==> config.mk <==
export PLATFORM = ihp-sg13g2
export DESIGN_NAME = serial_addsub
export DESIGN_NICKNAME = d
export VERILOG_FILES = /design/src/rtl/serial_addsub.sv
export SDC_FILE = /design/constraint.sdc
export NUM_CORES = 1
export LEC_CHECK = 0
export BUFFER_PORTS_ARGS = -buffer_cell sg13g2_buf_2
export CORE_MARGIN = 20
export CORE_UTILIZATION = 49
export DETAILED_ROUTE_END_ITERATION = 6
export GPL_ROUTABILITY_DRIVEN = 0
export PLACE_DENSITY = 0.75
export SYNTH_ARGS = -nofsm -noshare
export SYNTH_HDL_FRONTEND = slang
export SYNTH_SLANG_ARGS = --single-unit
==> constraint.sdc <==
create_clock -name clk -period 0.9 [get_ports clk]
set_input_delay 0.135 -clock clk [delete_from_list [all_inputs] [get_ports clk]]
set_output_delay 0.135 -clock clk [all_outputs]
set_load 0.05 [all_outputs]
==> src/rtl/serial_addsub.sv <==
// serial_addsub: bit-serial adder/subtractor, LSB-first, one full-adder cell and a carry flop.
module serial_addsub #(
  parameter int WIDTH = 8,
  parameter int CNT_W = $clog2(WIDTH + 1)
) (
  input  logic             clk,
  input  logic             rst_n,
  input  logic             start,
  input  logic             sub,
  input  logic [WIDTH-1:0] a,
  input  logic [WIDTH-1:0] b,
  output logic             busy,
  output logic             done,
  output logic [WIDTH-1:0] result,
  output logic             cout,
  output logic             ovf
);
  typedef enum logic [1:0] {IDLE, SHIFT, DONE} state_t;
  state_t state_q, state_d;
  logic [WIDTH-1:0] ra_q, ra_d, rb_q, rb_d, result_q, result_d;
  logic [CNT_W-1:0] cnt_q, cnt_d;
  logic carry_q, carry_d, c_msb_q, c_msb_d, cout_q, cout_d, ovf_q, ovf_d, s, c;
  always_comb begin
    s = ra_q[0] ^ rb_q[0] ^ carry_q;
    c = (ra_q[0] & rb_q[0]) | (carry_q & (ra_q[0] ^ rb_q[0]));
    state_d = state_q;
    ra_d = ra_q;
    rb_d = rb_q;
    result_d = result_q;
    cnt_d = cnt_q;
    carry_d = carry_q;
    c_msb_d = c_msb_q;
    cout_d = cout_q;
    ovf_d = ovf_q;
    if (state_q == SHIFT) begin
      result_d = {s, result_q[WIDTH-1:1]};
      ra_d = ra_q >> 1;
      rb_d = rb_q >> 1;
      carry_d = c;
      cnt_d = cnt_q + CNT_W'(1);
      if (cnt_q == CNT_W'(WIDTH - 2)) c_msb_d = c;
      if (cnt_q == CNT_W'(WIDTH - 1)) begin
        cout_d = c;
        ovf_d = c ^ c_msb_q;
        state_d = DONE;
      end
    end else if (start) begin
      // subtraction as A + ~B + 1: invert B and seed the carry with sub
      ra_d = a;
      rb_d = b ^ {WIDTH{sub}};
      carry_d = sub;
      cnt_d = '0;
      state_d = SHIFT;
    end else begin
      state_d = IDLE;
    end
  end
  always_ff @(posedge clk or negedge rst_n) begin
    if (!rst_n) begin
      state_q <= IDLE;
      ra_q <= '0;
      rb_q <= '0;
      result_q <= '0;
      cnt_q <= '0;
      carry_q <= 1'b0;
      c_msb_q <= 1'b0;
      cout_q <= 1'b0;
      ovf_q <= 1'b0;
    end else begin
      state_q <= state_d;
      ra_q <= ra_d;
      rb_q <= rb_d;
      result_q <= result_d;
      cnt_q <= cnt_d;
      carry_q <= carry_d;
      c_msb_q <= c_msb_d;
      cout_q <= cout_d;
      ovf_q <= ovf_d;
    end
  end
  assign busy = (state_q == SHIFT);
  assign done = (state_q == DONE);
  assign result = result_q;
  assign cout = cout_q;
  assign ovf = ovf_q;
endmodule

# Word level (Yosys, flattened, before mapping)
# Index checks and enable logic that the tools add are counted.
# W data, S select, Z words.
dict set report totals {
  ff_bits 34
  latch_bits 0
  ramBits 0
  rom_bits 0
  in_bits 20
  output_inout_bits 12
  elab_cells 36
  memories 0
}
dict set report op_classes {
  add_sub_neg 1
  multipliers 0
  div 0
  order_cmp 0
  eq_ne 5
  shifts 0
  n_mux 11
  bitwise 7
  reduce_logical 3
}
# operator count
set op_table {}
lappend op_table {{$mux W8} 4}
lappend op_table {{$eq A4 B3 Y1 const B} 2}
lappend op_table {{$mux W4} 2}
lappend op_table {{$xor A8 B8 Y8} 1}
lappend op_table {{$add A4 B1 Y4 const B} 1}
lappend op_table {{$mux W2} 2}
lappend op_table {{$reduce_and A2 Y1} 2}
lappend op_table {{$mux W1} 3}
lappend op_table {{$xor A1 B1 Y1} 3}
lappend op_table {{$and A1 B1 Y1} 2}
lappend op_table {{$eq A2 B1 Y1 const B} 1}
lappend op_table {{$eq A2 B2 Y1 const B} 1}
lappend op_table {{$ne A2 B1 Y1 const B} 1}
lappend op_table {{$reduce_bool A2 Y1} 1}
lappend op_table {{$or A1 B1 Y1} 1}

# Longest topological paths before layout
# Gate-level depths: netlist of the first run.
dict set report logic_depth {
  depth_word 4
  depth_mapped 5
  mapped_depth_nobuf 5
}

# Worst setup path after synthesis of the first run
# No wires, ideal clock.
dict set report synth_path {
  path_kind {reg-to-reg}
  from {reg state_q[1]}
  to {reg ra_q[0]}
  setup_ns 0.135
  arrival_ns 0.740
  t_required_ns 0.765
  slack_ns 0.025
  path_stages_with_launch 5
  n_path_buf 1
  synth_period_minus_slack_ns 0.875
  path_cell_list {dfrbpq_1 nand2b_2 inv_4 buf_1 o21ai_1}
}
dict set report synth_via {
  elab_chain_cells 2
  elab_cells_between_ends 3
  cone_classes {eq/ne: 1; mux: 1; reduce/logical: 1}
}
# element line
set synth_lines {}
lappend synth_lines {{from (decl)} 19} ;# state_t state_q, state_d;
lappend synth_lines {{from (signal assigned)} 70} ;# state_q <= state_d;
lappend synth_lines {{$eq A2 B1 Y1 *} -}
lappend synth_lines {{named net busy} 12} ;# output logic busy,
lappend synth_lines {{$mux W8 or $reduce_bool A2 Y1 (tied branches)} -}
lappend synth_lines {{to (signal assigned)} 71} ;# ra_q <= ra_d;
lappend synth_lines {{to (decl)} 20} ;# logic [WIDTH-1:0] ra_q, ra_d, rb_q, rb_d, result_q, result_d;
# The timed path passes the listed nets; every way through them passes the cells marked *.
# A chain may end at the register's enable or synchronous reset.

# Worst setup path in the final report of the first run
dict set report layout_path {
  from {reg state_q[1]}
  to {reg cout_q, in the netlist cout}
}
dict set report layout_via {
  elab_chain_cells 2
}
# element line
set layout_lines {}
lappend layout_lines {{$eq A2 B1 Y1} 35} ;# if (state_q == SHIFT) begin
lappend layout_lines {{$reduce_and A2 Y1 (no source line)} -}
lappend layout_lines {{to (signal assigned)} 77} ;# cout_q <= cout_d;
lappend layout_lines {{to (decl)} 22} ;# logic carry_q, carry_d, c_msb_q, c_msb_d, cout_q, cout_d, ovf_q, ovf_d, s, c;
# No other way between the ends.

==> metrics.log, run 1 <==
[metrics] area of the placeable core: 5480 µm²
[metrics] number of H-tree branching levels: 3
[metrics] DRT iter0 DRCs: 75
[metrics] category of cells accounting for the largest share of critical-path delay: simple AND/OR/NAND/NOR gates
[metrics] result of the run: finished with violations
[metrics] worst endpoint data arrival time: between 1 and 1.5 ns
[metrics] routed wire length: 5.20 mm
[metrics] clock transition at the registers of the reported paths: 0.04 ns
[metrics] CTS Root Buffer Type: buf_4
[metrics] worst path buffer plus inverter count: 1
[metrics] Crit Path Class: flip-flop to flip-flop
[metrics] data required time at the worst endpoint: 1.00 ns
[metrics] hold depth: 3
[metrics] cell-by-cell trace of the critical path: nand2b_2 -> inv_4 -> nand3b_1 -> nor2_2 -> mux2_1
[metrics] initial cell density of the core: between 50% and 60%
[metrics] number of buffers inserted during clock tree synthesis: 9
[metrics] Die Height: about 120 µm
[metrics] wire length of the first global-routing pass: approximately 8.2 mm
[metrics] Metal4 wire length: between 80 and 90 µm
[metrics] commonest cells after routing, fill and taps aside: dfrbpq_1, buf_2, nand2_1, o21ai_1, buf_1
[metrics] post-detailed-placement cell area: 3300 µm²
[metrics] Buffers on Ports: 31
[metrics] drt wl/cell: about 24 µm
[metrics] final worst-path cycle share: 103%
[metrics] Total Die Area: roughly 14000 µm²
[metrics] Metal3 WL: around 2.2 mm
[metrics] sequential fraction of the synthesis area: between 50 and 60%
[metrics] Global Route Usage Sum: 5.51%
[metrics] post-detailed-placement half-perimeter wirelength: 3.88 mm
[metrics] number of I/O pins: 32
[metrics] relative area change from synthesis to final layout: 23.8%
[metrics] DRC violations left: 0
[metrics] final worst hold slack: 0.0807 ns
[metrics] Tapcells: 0
[metrics] proportion of layout cells with a drive suffix above 1: between 20% and 30%
[metrics] endpoint of the lowest-slack register-to-register path: cout
[metrics] setup slack after layout: -0.0236 ns
[metrics] DR vias: approximately 1200
[metrics] post-synthesis cell type count: 19
[metrics] Worst Hold Path EP: ra_q[7]
[metrics] Final Setup Violations: 4
[metrics] post-synthesis cell count: around 160
[metrics] synthesized area per cell: 18.4 µm²
[metrics] maximum vdd drop: a little over 0.009 V
[metrics] worst reg-to-reg setup slack: -0.02 ns
[metrics] hold crit path type: input port to flip-flop
[metrics] ant diodes: 0
[metrics] Worst path slowest cell: dfrbpq_1
[metrics] worst relative slew slack: just over 90%
[metrics] fmax: ~1100 MHz
[metrics] Yosys reg bits: 34
[metrics] Max-Cap Viols: 0
[metrics] setup repair after global routing missed its margin: yes
[metrics] worst r2r src: state_q[1]
[metrics] power per unit of standard cell area: 1740 nW/µm²
[metrics] Post-Layout Inst Area: between 3000 and 4000 µm²
[metrics] FF+latch area: 1670 µm²
[metrics] failing checks: negative setup slack
[metrics] Least-Margin Pin Slew: 0.233 ns
[metrics] initial antenna violation count: 0
[metrics] multi-input gate area in the final layout: between 1000 and 1500 µm²
[metrics] number of hold violations in the final report: 0
[metrics] delay of the slowest cell on the worst path: 0.18 ns
[metrics] number of synthesis warnings: 1
[metrics] depth of the worst register-to-register path: 5
[metrics] Metal2 wire length: between 2 and 3 mm
[metrics] Period minus WS final: ~0.92 ns
[metrics] maximum fanout count along the critical path: 3
[metrics] maximum number of pins on one net before global-route repair: 9
[metrics] x dimension of the die: between 100 and 150 µm
[metrics] vias in the first global route: 1300
[metrics] Pre-Repair DR Iteration Count: 4
[metrics] overall power of the completed layout: 6.20 mW
[metrics] cell row count: 19
[metrics] max-fanout violation count: 0
[metrics] clock skew: slightly below 0.005 ns
[metrics] Static Leak: 142 nW
[metrics] CTS tree: done
[metrics] cell area after technology mapping: approximately 2900 µm²
[metrics] start point of the worst hold path: a[7]
[metrics] sink count of the clock tree: 34
[metrics] endpoint type of the worst setup path: flip-flop
[metrics] Filler Cells Inserted: approximately 280
[metrics] top flip-flop cell by instance count after synthesis: dfrbpq_1
[metrics] mean number of vias per cell: approximately 5.7
[metrics] maximum number of buffers from clock root to sink: 2
[metrics] syn nets: approximately 180
[metrics] GRT Residual Overflow: 0
[metrics] insertion delay to the later sink of the worst-skew pair: between 0.2 and 0.25 ns
[metrics] end-of-flow core utilization: between 60% and 70%
[metrics] element type at the critical path start: flip-flop
[metrics] Final #Nets: 233
[metrics] number of antenna-violating nets in the routed design: 0
[metrics] Slew Viols, Final: 0
## where the power goes
group          internal, mW  switching [mW]
Clock                 0.386           0.358
Combinational          1.08            1.18
Sequential             2.94           0.260
Total                  4.40            1.80
## stage by stage
| stage | setup TNS, ns | std cells | setup WS [ns] |
|---|---|---|---|
| 3_5_place_dp | -0.242 | 201 | -0.0412 |
| 3_3_place_gp | 0 | 201 | 0.0115 |
| 2_1_floorplan | 0 | 156 | 0.0255 |
| 4_1_cts | -0.102 | 218 | -0.0332 |
| 6_report | -0.0710 | 217 | -0.0236 |
| 5_1_grt | -0.322 | 217 | -0.0735 |
## area by class of cell
type	count	share of cell area (%)
clock buffers	9	3.67
clock inverters	6	0.917
inverters	2	0.459
multi-input cells	111	31.9
flip-flops and latches	34	46.8
repair buffers	55	16.3
## how the worst max path moves through the flow
stage               cells past startpoint        end  slack, ns       start
global placement                        4  result[6]       0.01  state_q[1]
finish                                  5       cout      -0.02  state_q[1]
global route                            6   cnt_q[3]      -0.07  state_q[1]
detailed placement                      4  result[3]      -0.04  state_q[1]
CTS                                     5       busy      -0.03  state_q[1]
floorplan                               4    ra_q[0]       0.03  state_q[1]
## synth_stat cells, types with 2 or more instances
cell type	instances	area, µm²
o21ai_1	27	245
nand3b_1	2	25.4
nor2b_1	9	81.6
nor2_1	6	43.5
mux2_1	10	181
a21oi_1	10	90.7
dfrbpq_1	34	1670
buf_1	9	65.3
nand2_1	27	196
a21o_1	3	38.1
xnor2_1	9	131
xor2_1	3	43.5
## tightest hold or removal path, stage by stage
cell,delay (ns)
buf_2,0.06
nand2_1,0.03
a21oi_1,0.05
## flip-flops by register name, indices dropped and copies added, names as in the netlist
register  count
carry_q       1
result        8
state_q       2
ra_q          8
ovf           1
rb_q          8
cout          1
cnt_q         4
c_msb_q       1
## per-layer routing
metal   vias up  part of all wire (%)  track usage, %
Metal1      667                     -               -
Metal2      552                    56            15.2
Metal3       21                    42            7.84
Metal4        0                   1.7               0
Metal5        -                     0               0
## kinds of logic (layout without fill, tap and decap cells)
group                  Yosys count  in the layout  share of synthesized area, %
flip-flops                      34             34                          57.9
XOR/XNOR                        12             12                          6.06
AO/OA/AOI/OAI                   40             40                          13.0
AND/OR/NAND/NOR                 49             49                          13.9
multiplexers                    10             10                          6.31
buffers and inverters           11             72                          2.84
## what timing repair did
item / 4_1_cts / 5_1_grt
resized for setup: 7 / 7
pin swaps: 0 / 1
hold buffers: 0 / 0
setup buffers: 2 / 0
setup endpoints to repair: 9 / 22
Note: power is estimated with default switching activity, not from simulation.
==> run 2: changes to the inputs <==
--- a/config.mk
+++ b/config.mk
@@ -5,11 +5,14 @@
 export SDC_FILE = /design/constraint.sdc
 export NUM_CORES = 1
 export LEC_CHECK = 0
+export ABC_AREA = 1
 export BUFFER_PORTS_ARGS = -buffer_cell sg13g2_buf_2
 export CORE_MARGIN = 20
 export CORE_UTILIZATION = 49
+export CTS_CLUSTER_DIAMETER = 60
 export DETAILED_ROUTE_END_ITERATION = 6
 export GPL_ROUTABILITY_DRIVEN = 0
+export GPL_TIMING_DRIVEN = 0
 export PLACE_DENSITY = 0.75
 export SYNTH_ARGS = -nofsm -noshare
 export SYNTH_HDL_FRONTEND = slang
==> run 2 against run 1 <==
The flow still finishes with violations (negative setup slack). Clock power grew 1%. Design area rose by 3.6%. Via count is 7.7% higher. First-iteration DRC count down 20%. Fmax rose by 2.3%. Combinational power fell by 12%. Non-clock buffer count is 7 higher. Core utilization increased by 2.4 points. Highest routed layer unchanged.
==> metrics.log, run 2 <==
[metrics] insertion delay to the later sink of the worst-skew pair: 0.22 ns (about the same)
[metrics] Pre-Repair DR Iteration Count: 4 (unchanged)
[metrics] Yosys reg bits: 34 (unchanged)
[metrics] mean number of vias per cell: 5.37 (-6.1%)
[metrics] sink count of the clock tree: 34 (unchanged)
[metrics] Filler Cells Inserted: 294 (+6.5%)
[metrics] Global Route Usage Sum: 5.55% (+0.037 points)
[metrics] clock skew: 0.00429 ns (-0.000549 ns)
[metrics] worst reg-to-reg setup slack: 0.05 ns (+0.07 ns)
[metrics] Crit Path Class: flip-flop to output pin
[metrics] GRT Residual Overflow: 0 (unchanged)
[metrics] number of buffers inserted during clock tree synthesis: 9 (unchanged)
[metrics] number of I/O pins: 32 (unchanged)
[metrics] Least-Margin Pin Slew: 0.233 ns (+0.000252 ns)
[metrics] maximum number of pins on one net before global-route repair: 9 (unchanged)
[metrics] start point of the worst hold path: a[7]
[metrics] endpoint type of the worst setup path: output pin
[metrics] worst r2r src: state_q[1]
[metrics] most common cell after layout, fill and taps aside: nand2_1
[metrics] sequential fraction of the synthesis area: 58.0% (about the same)
[metrics] hold crit path type: input port to flip-flop
[metrics] Metal2 wire length: 2.92 mm (-0.38%)
[metrics] drt wl/cell: 21.0 µm (-12%)
[metrics] most numerous cell in the Yosys netlist: nand2_1
[metrics] Critical Path Most Common Cell: buf_16
[metrics] Max-Cap Viols: 0 (unchanged)
[metrics] hold depth: 3 (unchanged)
[metrics] Clock Power Share: 13.0% (+1.0 points)
[metrics] relative contribution of sequential cells to total power: 52.9% (+1.3 points)
[metrics] worst endpoint data arrival time: 0.77 ns (-0.26 ns)
[metrics] Final #Nets: 265 (+14%)
[metrics] number of antenna-violating nets in the routed design: 0 (unchanged)
[metrics] commonest cells after routing, fill and taps aside: nand2_1, buf_2, dfrbpq_1
[metrics] number of synthesis warnings: 1 (unchanged)
[metrics] relative area change from synthesis to final layout: 28.3%
[metrics] post-detailed-placement half-perimeter wirelength: 3.81 mm (-1.8%)
[metrics] number of H-tree branching levels: 3 (unchanged)
[metrics] worst path buffer plus inverter count: 5 (+4)
[metrics] Post-synth top cells: nand2_1, dfrbpq_1, nand3_1
[metrics] initial cell density of the core: 52.4% (about the same)
[metrics] Total Neg Setup Slack: -0.00310 ns (+0.0679 ns)
[metrics] CTS tree: done
[metrics] maximum fanout count along the critical path: 8 (+5)
[metrics] category of cells accounting for the largest share of critical-path delay: buffers and inverters
[metrics] depth of the worst register-to-register path: 6 (+1)
[metrics] Static Leak: 133 nW (-6.1%)
[metrics] DRT iter0 DRCs: 60 (-20%)
[metrics] worst relative slew slack: 90.7% (about the same)
[metrics] ant diodes: 0 (unchanged)
[metrics] setup repair after global routing missed its margin: yes
[metrics] DR vias: 1336 (+7.7%)
[metrics] Post-Layout Cell Count: 249 (+15%)
[metrics] post-synthesis cell count: 178 (+14%)
[metrics] Total Die Area: 13600 µm² (about the same)
[metrics] final worst-path cycle share: 100% (-2.3 points)
[metrics] area of the placeable core: 5480 µm² (unchanged)
[metrics] data required time at the worst endpoint: 0.76 ns (-0.24 ns)
[metrics] Area contributors post-synth: dfrbpq_1, nand2_1, nand3_1
[metrics] syn nets: 198 (+13%)
[metrics] combinational share of power: 34.1% (-2.3 points)
[metrics] element type at the critical path start: flip-flop
[metrics] top flip-flop cell by instance count after synthesis: dfrbpq_1
[metrics] Metal3 WL: 2.22 mm (+1.9%)
[metrics] Tapcells: 0 (unchanged)
[metrics] net switching power of the design: 1.71 mW (-4.7%)
[metrics] cell-by-cell trace of the critical path: inv_2 -> nand2_2 -> inv_4 -> buf_8 -> buf_16 -> buf_16
[metrics] number of buffers inserted by hold repair at cts: 0 (unchanged)
[metrics] proportion of layout cells with a drive suffix above 1: 24.5% (-0.39 points)
[metrics] Slew Viols, Final: 0 (unchanged)
[metrics] Die Height: 117 µm (about the same)
[metrics] Buffers on Ports: 30 (-3.2%)
[metrics] endpoint of the lowest-slack register-to-register path: ovf
[metrics] post-synthesis cell type count: 21 (+2)
[metrics] Yosys top cell area share: 58.0% (about the same)
[metrics] CTS Root Buffer Type: buf_4
[metrics] Worst path slowest cell: dfrbpq_1
[metrics] power per unit of standard cell area: 1570 nW/µm² (-9.8%)
[metrics] Worst Hold Path EP: ra_q[7]
[metrics] maximum number of buffers from clock root to sink: 2 (unchanged)
[metrics] internal power of the cells: 4.08 mW (-7.3%)
[metrics] x dimension of the die: 117 µm (about the same)
[metrics] initial antenna violation count: 0 (unchanged)
[metrics] Final Setup Violations: 1 (-3)
[metrics] delay of the slowest cell on the worst path: 0.18 ns (about the same)
[metrics] max-fanout violation count: 0 (unchanged)
[metrics] clock transition at the registers of the reported paths: 0.04 ns (about the same)
[metrics] Metal4 wire length: 89 µm (+1.1%)
[metrics] cell row count: 19 (unchanged)
[metrics] dominant cell type by area after synthesis: dfrbpq_1
[metrics] number of placed cells counting well taps: 220 (+9.5%)
[metrics] result of the run: finished with violations
[metrics] failing checks: negative setup slack
[metrics] cell area after technology mapping: 2870 µm² (about the same)
[metrics] fmax: 1110 MHz (+2.3%)
[metrics] maximum vdd drop: 0.00731 V (-21%)
[metrics] synthesized area per cell: 16.1 µm² (-12%)
[metrics] routed wire length: 5.23 mm (+0.62%)
[metrics] end-of-flow core utilization: 67.3% (+2.4 points)
[metrics] DRC violations left: 0 (unchanged)
[metrics] number of hold violations in the final report: 0 (unchanged)
[metrics] vias in the first global route: 1351 (+3.9%)
[metrics] Net Sw Frac: 29.6% (+0.58 points)
[metrics] setup slack after layout: -0.00310 ns (+0.0205 ns)
[metrics] wire length of the first global-routing pass: 8.27 mm (+0.88%)
[metrics] Period minus WS final: 0.903 ns (-0.0205 ns)
-- run 2: changes by cell type after synthesis, moves of 9 or more --
cell,before,now
inv_1,1,15
mux2_1,10,1
nand2_1,27,62
nand3_1,1,16
nor2b_1,9,0
o21ai_1,27,9
-- run 2: worst min-delay path, stage by stage --
cell and delay [ns]:
buf_2 0.06, nand2_1 0.04, o21ai_1 0.05
-- run 2: cells by family after synthesis --
logic type	Yosys count	synth area share [%]
and+or+nand+nor	93	25.3
xor gates and xnor gates	9	4.55
buffers and inverters	23	5.81
muxes	1	0.631
AOI/OAI and AO/OA	18	5.74
DFF	34	58.0
-- run 2: cell type report --
class	count	area [µm²]	share of cell area, %
Timing Repair Buffer	56	602	16.3
Sequential cell	34	1670	45.2
Clock buffer	9	131	3.54
Buffer	6	103	2.80
Multi-Input combinational cell	121	1050	28.4
Inverter	17	103	2.80
Clock inverter	6	32.7	0.885
-- run 2: what timing repair did --
item / in CTS / in global routing
setup buffers: 2 / 12
setup endpoints to repair: 23 / 20
pin swaps: 1 / 3
gates resized for setup: 15 / 10
-- run 2: layer usage --
| metal | up-vias | part of all wire (%) | GRT usage, % |
|---|---|---|---|
| Metal3 | 16 | 42 | 8.15 |
| Metal2 | 596 | 56 | 14.9 |
| Metal1 | 724 | - | - |
| Metal4 | 0 | 1.7 | 0 |
| Metal5 | - | 0 | 0 |
-- run 2: how the worst max path moves through the flow --
stage	from	end	slack [ns]	cells after the start
floorplan	state_q[1]	ra_q[7]	0.14	7
global placement	state_q[1]	ra_q[0]	0.007	7
detailed placement	state_q[1]	rb_q[6]	-0.24	9
CTS	state_q[1]	busy	-0.03	6
global route	state_q[1]	busy	-0.07	6
finish	state_q[1]	busy	-0.003	6
-- run 2: power by group through the flow --
stage,clock (mW),sequential (mW),combinational [mW]
after floorplan,0,3.40,0.787
after global placement,0,3.06,1.53
after detailed placement,0,3.08,1.62
after CTS,0.772,3.06,1.85
after global routing,0.843,3.11,2.15
final,0.754,3.06,1.98
-- run 2: stage by stage --
stage	cell area [µm²]	power, mW	hold WS [ns]	worst slack [ns]
floorplan	2870	4.19	0.232	0.135
finish	3690	5.79	0.0951	-0.00310
detailed placement	3230	4.70	0.294	-0.237
global route	3690	6.09	0.0815	-0.0739
CTS	3530	5.68	0.0694	-0.0301
global placement	3150	4.59	0.285	0.00700
==> run 3: changes to the inputs <==
--- a/config.mk
+++ b/config.mk
@@ -5,15 +5,15 @@
 export SDC_FILE = /design/constraint.sdc
 export NUM_CORES = 1
 export LEC_CHECK = 0
-export ABC_AREA = 1
+export ABC_AREA = 0
 export BUFFER_PORTS_ARGS = -buffer_cell sg13g2_buf_2
 export CORE_MARGIN = 20
-export CORE_UTILIZATION = 49
+export CORE_UTILIZATION = 55
 export CTS_CLUSTER_DIAMETER = 60
 export DETAILED_ROUTE_END_ITERATION = 6
 export GPL_ROUTABILITY_DRIVEN = 0
 export GPL_TIMING_DRIVEN = 0
-export PLACE_DENSITY = 0.75
+export PLACE_DENSITY = 0.8
 export SYNTH_ARGS = -nofsm -noshare
 export SYNTH_HDL_FRONTEND = slang
 export SYNTH_SLANG_ARGS = --single-unit
==> constraint.sdc (replaced) <==
create_clock -name clk -period 1.1 [get_ports clk]
set_input_delay 0.165 -clock clk [delete_from_list [all_inputs] [get_ports clk]]
set_output_delay 0.165 -clock clk [all_outputs]
set_load 0.05 [all_outputs]
==> run 3 against run 2 <==
The run now ends clean. Sequential power fell by 15%. Count of clock-buffer cells in the layout did not move. Sequential share of layout area rose by 2.4 points. Critical endpoint unchanged. Largest power group unchanged.
==> metrics.log, run 3 (synthesis gave the netlist of run 1 again) <==
[metrics] result of the run: completed
[metrics] post-detailed-placement half-perimeter wirelength: 4.06 mm (+6.5%)
[metrics] sink count of the clock tree: 34 (unchanged)
[metrics] number of buffers inserted by hold repair at cts: 0 (unchanged)
[metrics] cell row count: 18 (-1)
[metrics] mean number of vias per cell: 5.78 (+7.6%)
[metrics] CTS Root Buffer Type: buf_4
[metrics] Critical Path Sink: busy
[metrics] number of antenna-violating nets in the routed design: 0 (unchanged)
[metrics] worst r2r src: state_q[1]
[metrics] DRT iter0 DRCs: 80 (+33%)
[metrics] CTS tree: done
[metrics] Metal3 WL: 2.23 mm (+0.68%)
[metrics] proportion of layout cells with a drive suffix above 1: 20.2% (-4.3 points)
[metrics] cell-by-cell trace of the critical path: nand2b_2 -> inv_4 -> buf_8 -> buf_8 -> buf_8 -> buf_8
[metrics] routed wire length: 5.25 mm (+0.34%)
[metrics] GRT Residual Overflow: 0 (unchanged)
[metrics] clock skew: 0.00736 ns (+0.00307 ns)
[metrics] vias in the first global route: 1311 (-3.0%)
[metrics] Metal4 wire length: 158 µm (+78%)
[metrics] Final #Nets: 234 (-12%)
[metrics] depth of the worst register-to-register path: 6 (unchanged)
[metrics] DR vias: 1259 (-5.8%)
[metrics] drt wl/cell: 24.1 µm (+15%)
[metrics] relative area change from synthesis to final layout: 21.6%
[metrics] worst endpoint data arrival time: 0.87 ns (+0.10 ns)
[metrics] most common cell after layout, fill and taps aside: dfrbpq_1
[metrics] number of I/O pins: 32 (unchanged)
[metrics] x dimension of the die: 112 µm (-3.7%)
[metrics] maximum number of buffers from clock root to sink: 2 (unchanged)
[metrics] maximum fanout count along the critical path: 8 (unchanged)
[metrics] Slew Viols, Final: 0 (unchanged)
[metrics] end-of-flow core utilization: 71.4% (+4.1 points)
[metrics] Static Leak: 111 nW (-17%)
[metrics] worst path buffer plus inverter count: 5 (unchanged)
[metrics] worst reg-to-reg setup slack: 0.09 ns (+0.04 ns)
[metrics] initial antenna violation count: 0 (unchanged)
[metrics] category of cells accounting for the largest share of critical-path delay: buffers and inverters
[metrics] Period minus WS final: about 1.0 ns
[metrics] Total Neg Setup Slack: 0 ns (+0.00310 ns)
[metrics] ant diodes: 0 (unchanged)
[metrics] Global Route Usage Sum: 6.26% (+0.71 points)
[metrics] initial cell density of the core: 58.7% (+6.3 points)
[metrics] max-fanout violation count: 0 (unchanged)
[metrics] worst relative slew slack: 90.2% (-0.52 points)
[metrics] number of placed cells counting well taps: 200 (-9.1%)
[metrics] number of H-tree branching levels: 3 (unchanged)
[metrics] Worst path slowest cell: dfrbpq_1
[metrics] hold crit path type: input port to flip-flop
[metrics] area of the placeable core: 4900 µm² (-11%)
[metrics] overall power of the completed layout: 4.97 mW (-14%)
[metrics] Critical Path Most Common Cell: buf_8
[metrics] final worst hold slack: 0.113 ns (+0.0175 ns)
[metrics] endpoint type of the worst setup path: output pin
[metrics] Post-Layout Cell Count: 218 (-12%)
[metrics] final worst-path cycle share: a little over nine tenths
[metrics] Least-Margin Pin Slew: 0.246 ns (+0.0130 ns)
[metrics] Max-Cap Viols: 0 (unchanged)
[metrics] Metal2 wire length: 2.86 mm (-2.3%)
[metrics] DRC violations left: 0 (unchanged)
[metrics] maximum vdd drop: 0.0121 V (+66%)
[metrics] Final Setup Violations: 0 (-1)
[metrics] power per unit of standard cell area: 1420 nW/µm² (-9.6%)
[metrics] Crit Path Class: flip-flop to output pin
[metrics] maximum number of pins on one net before global-route repair: 9 (unchanged)
[metrics] Die Height: 112 µm (-3.7%)
[metrics] number of hold violations in the final report: 0 (unchanged)
[metrics] delay of the slowest cell on the worst path: 0.17 ns (about the same)
[metrics] endpoint of the lowest-slack register-to-register path: c_msb_q
[metrics] Pre-Repair DR Iteration Count: 4 (unchanged)
[metrics] commonest cells after routing, fill and taps aside: dfrbpq_1, buf_2, nand2_1, o21ai_1, buf_1
[metrics] data required time at the worst endpoint: 0.94 ns (+0.18 ns)
[metrics] Buffers on Ports: 29 (-3.3%)
[metrics] element type at the critical path start: flip-flop
[metrics] number of buffers inserted during clock tree synthesis: 9 (unchanged)
[metrics] insertion delay to the later sink of the worst-skew pair: 0.22 ns (about the same)
[metrics] wire length of the first global-routing pass: 8.44 mm (+2.1%)
[metrics] clock transition at the registers of the reported paths: 0.05 ns (about the same)
[metrics] Tapcells: 0 (unchanged)
[metrics] Total Die Area: 12600 µm² (-7.2%)
[metrics] fmax: 962 MHz
[metrics] Stages on worst setup path: 6 (unchanged)
[metrics] launch point of the critical path: state_q[1]
run 3: cell count changes in the layout (fill, tap and decap cells not counted), moves of 7 or more:
cell,before,now
buf_2,35,28
inv_1,19,7
mux2_1,1,10
nand2_1,62,27
nand3_1,16,1
nor2b_1,0,9
o21ai_1,9,27
xnor2_1,1,9
run 3: layout make-up:
class	instances	area, µm²
Sequential cell	34	1670
Fill cell	223	1400
Multi-Input combinational cell	111	1130
Timing Repair Buffer	47	441
Clock buffer	9	131
Buffer	9	81.6
Clock inverter	6	32.7
Inverter	2	16.3
run 3: metal layers:
layer	vias up	part of all wire, %	GRT usage (%)
Metal1	668	-	-
Metal2	557	54	16.9
Metal3	32	43	9.06
Metal4	2	3.0	0.156
Metal5	-	0	0
run 3: worst min-delay path, stage by stage:
cell and delay, ns:
buf_2 0.06, nand2_1 0.04, a21oi_1 0.05
run 3: worst min-delay path by stage:
| stage | from | endpoint | slack (ns) | cells after the start |
|---|---|---|---|---|
| detailed placement | ra_q[4] | ra_q[3] | 0.27 | 2 |
| CTS | a[7] | ra_q[7] | 0.11 | 3 |
| global route | a[7] | ra_q[7] | 0.10 | 3 |
| finish | a[7] | ra_q[7] | 0.11 | 3 |
| global placement | ra_q[4] | ra_q[3] | 0.26 | 2 |
| floorplan | rst_n | c_msb_q | 0.26 | 0 |
run 3: power breakdown:
part / internal, mW / total (mW) / switching [mW]
clock: 0.316 / 0.622 / 0.306
sequential: 2.40 / 2.61 / 0.205
combinational: 0.787 / 1.73 / 0.947
total: 3.51 / 4.97 / 1.46
run 3: stage by stage:
| stage | worst slack [ns] | instance area (µm²) |
|---|---|---|
| 4_1_cts | 0.00496 | 3470 |
| 6_report | 0.0609 | 3500 |
| 3_5_place_dp | -0.0727 | 3250 |
| 5_1_grt | -0.000974 | 3500 |
| 2_1_floorplan | 0.225 | 2880 |
| 3_3_place_gp | 0.133 | 3140 |
run 3: timing repair:
item	in CTS	in global routing
endpoints found under the setup margin	14	12
resized for setup	9	1
setup buffers	1	2
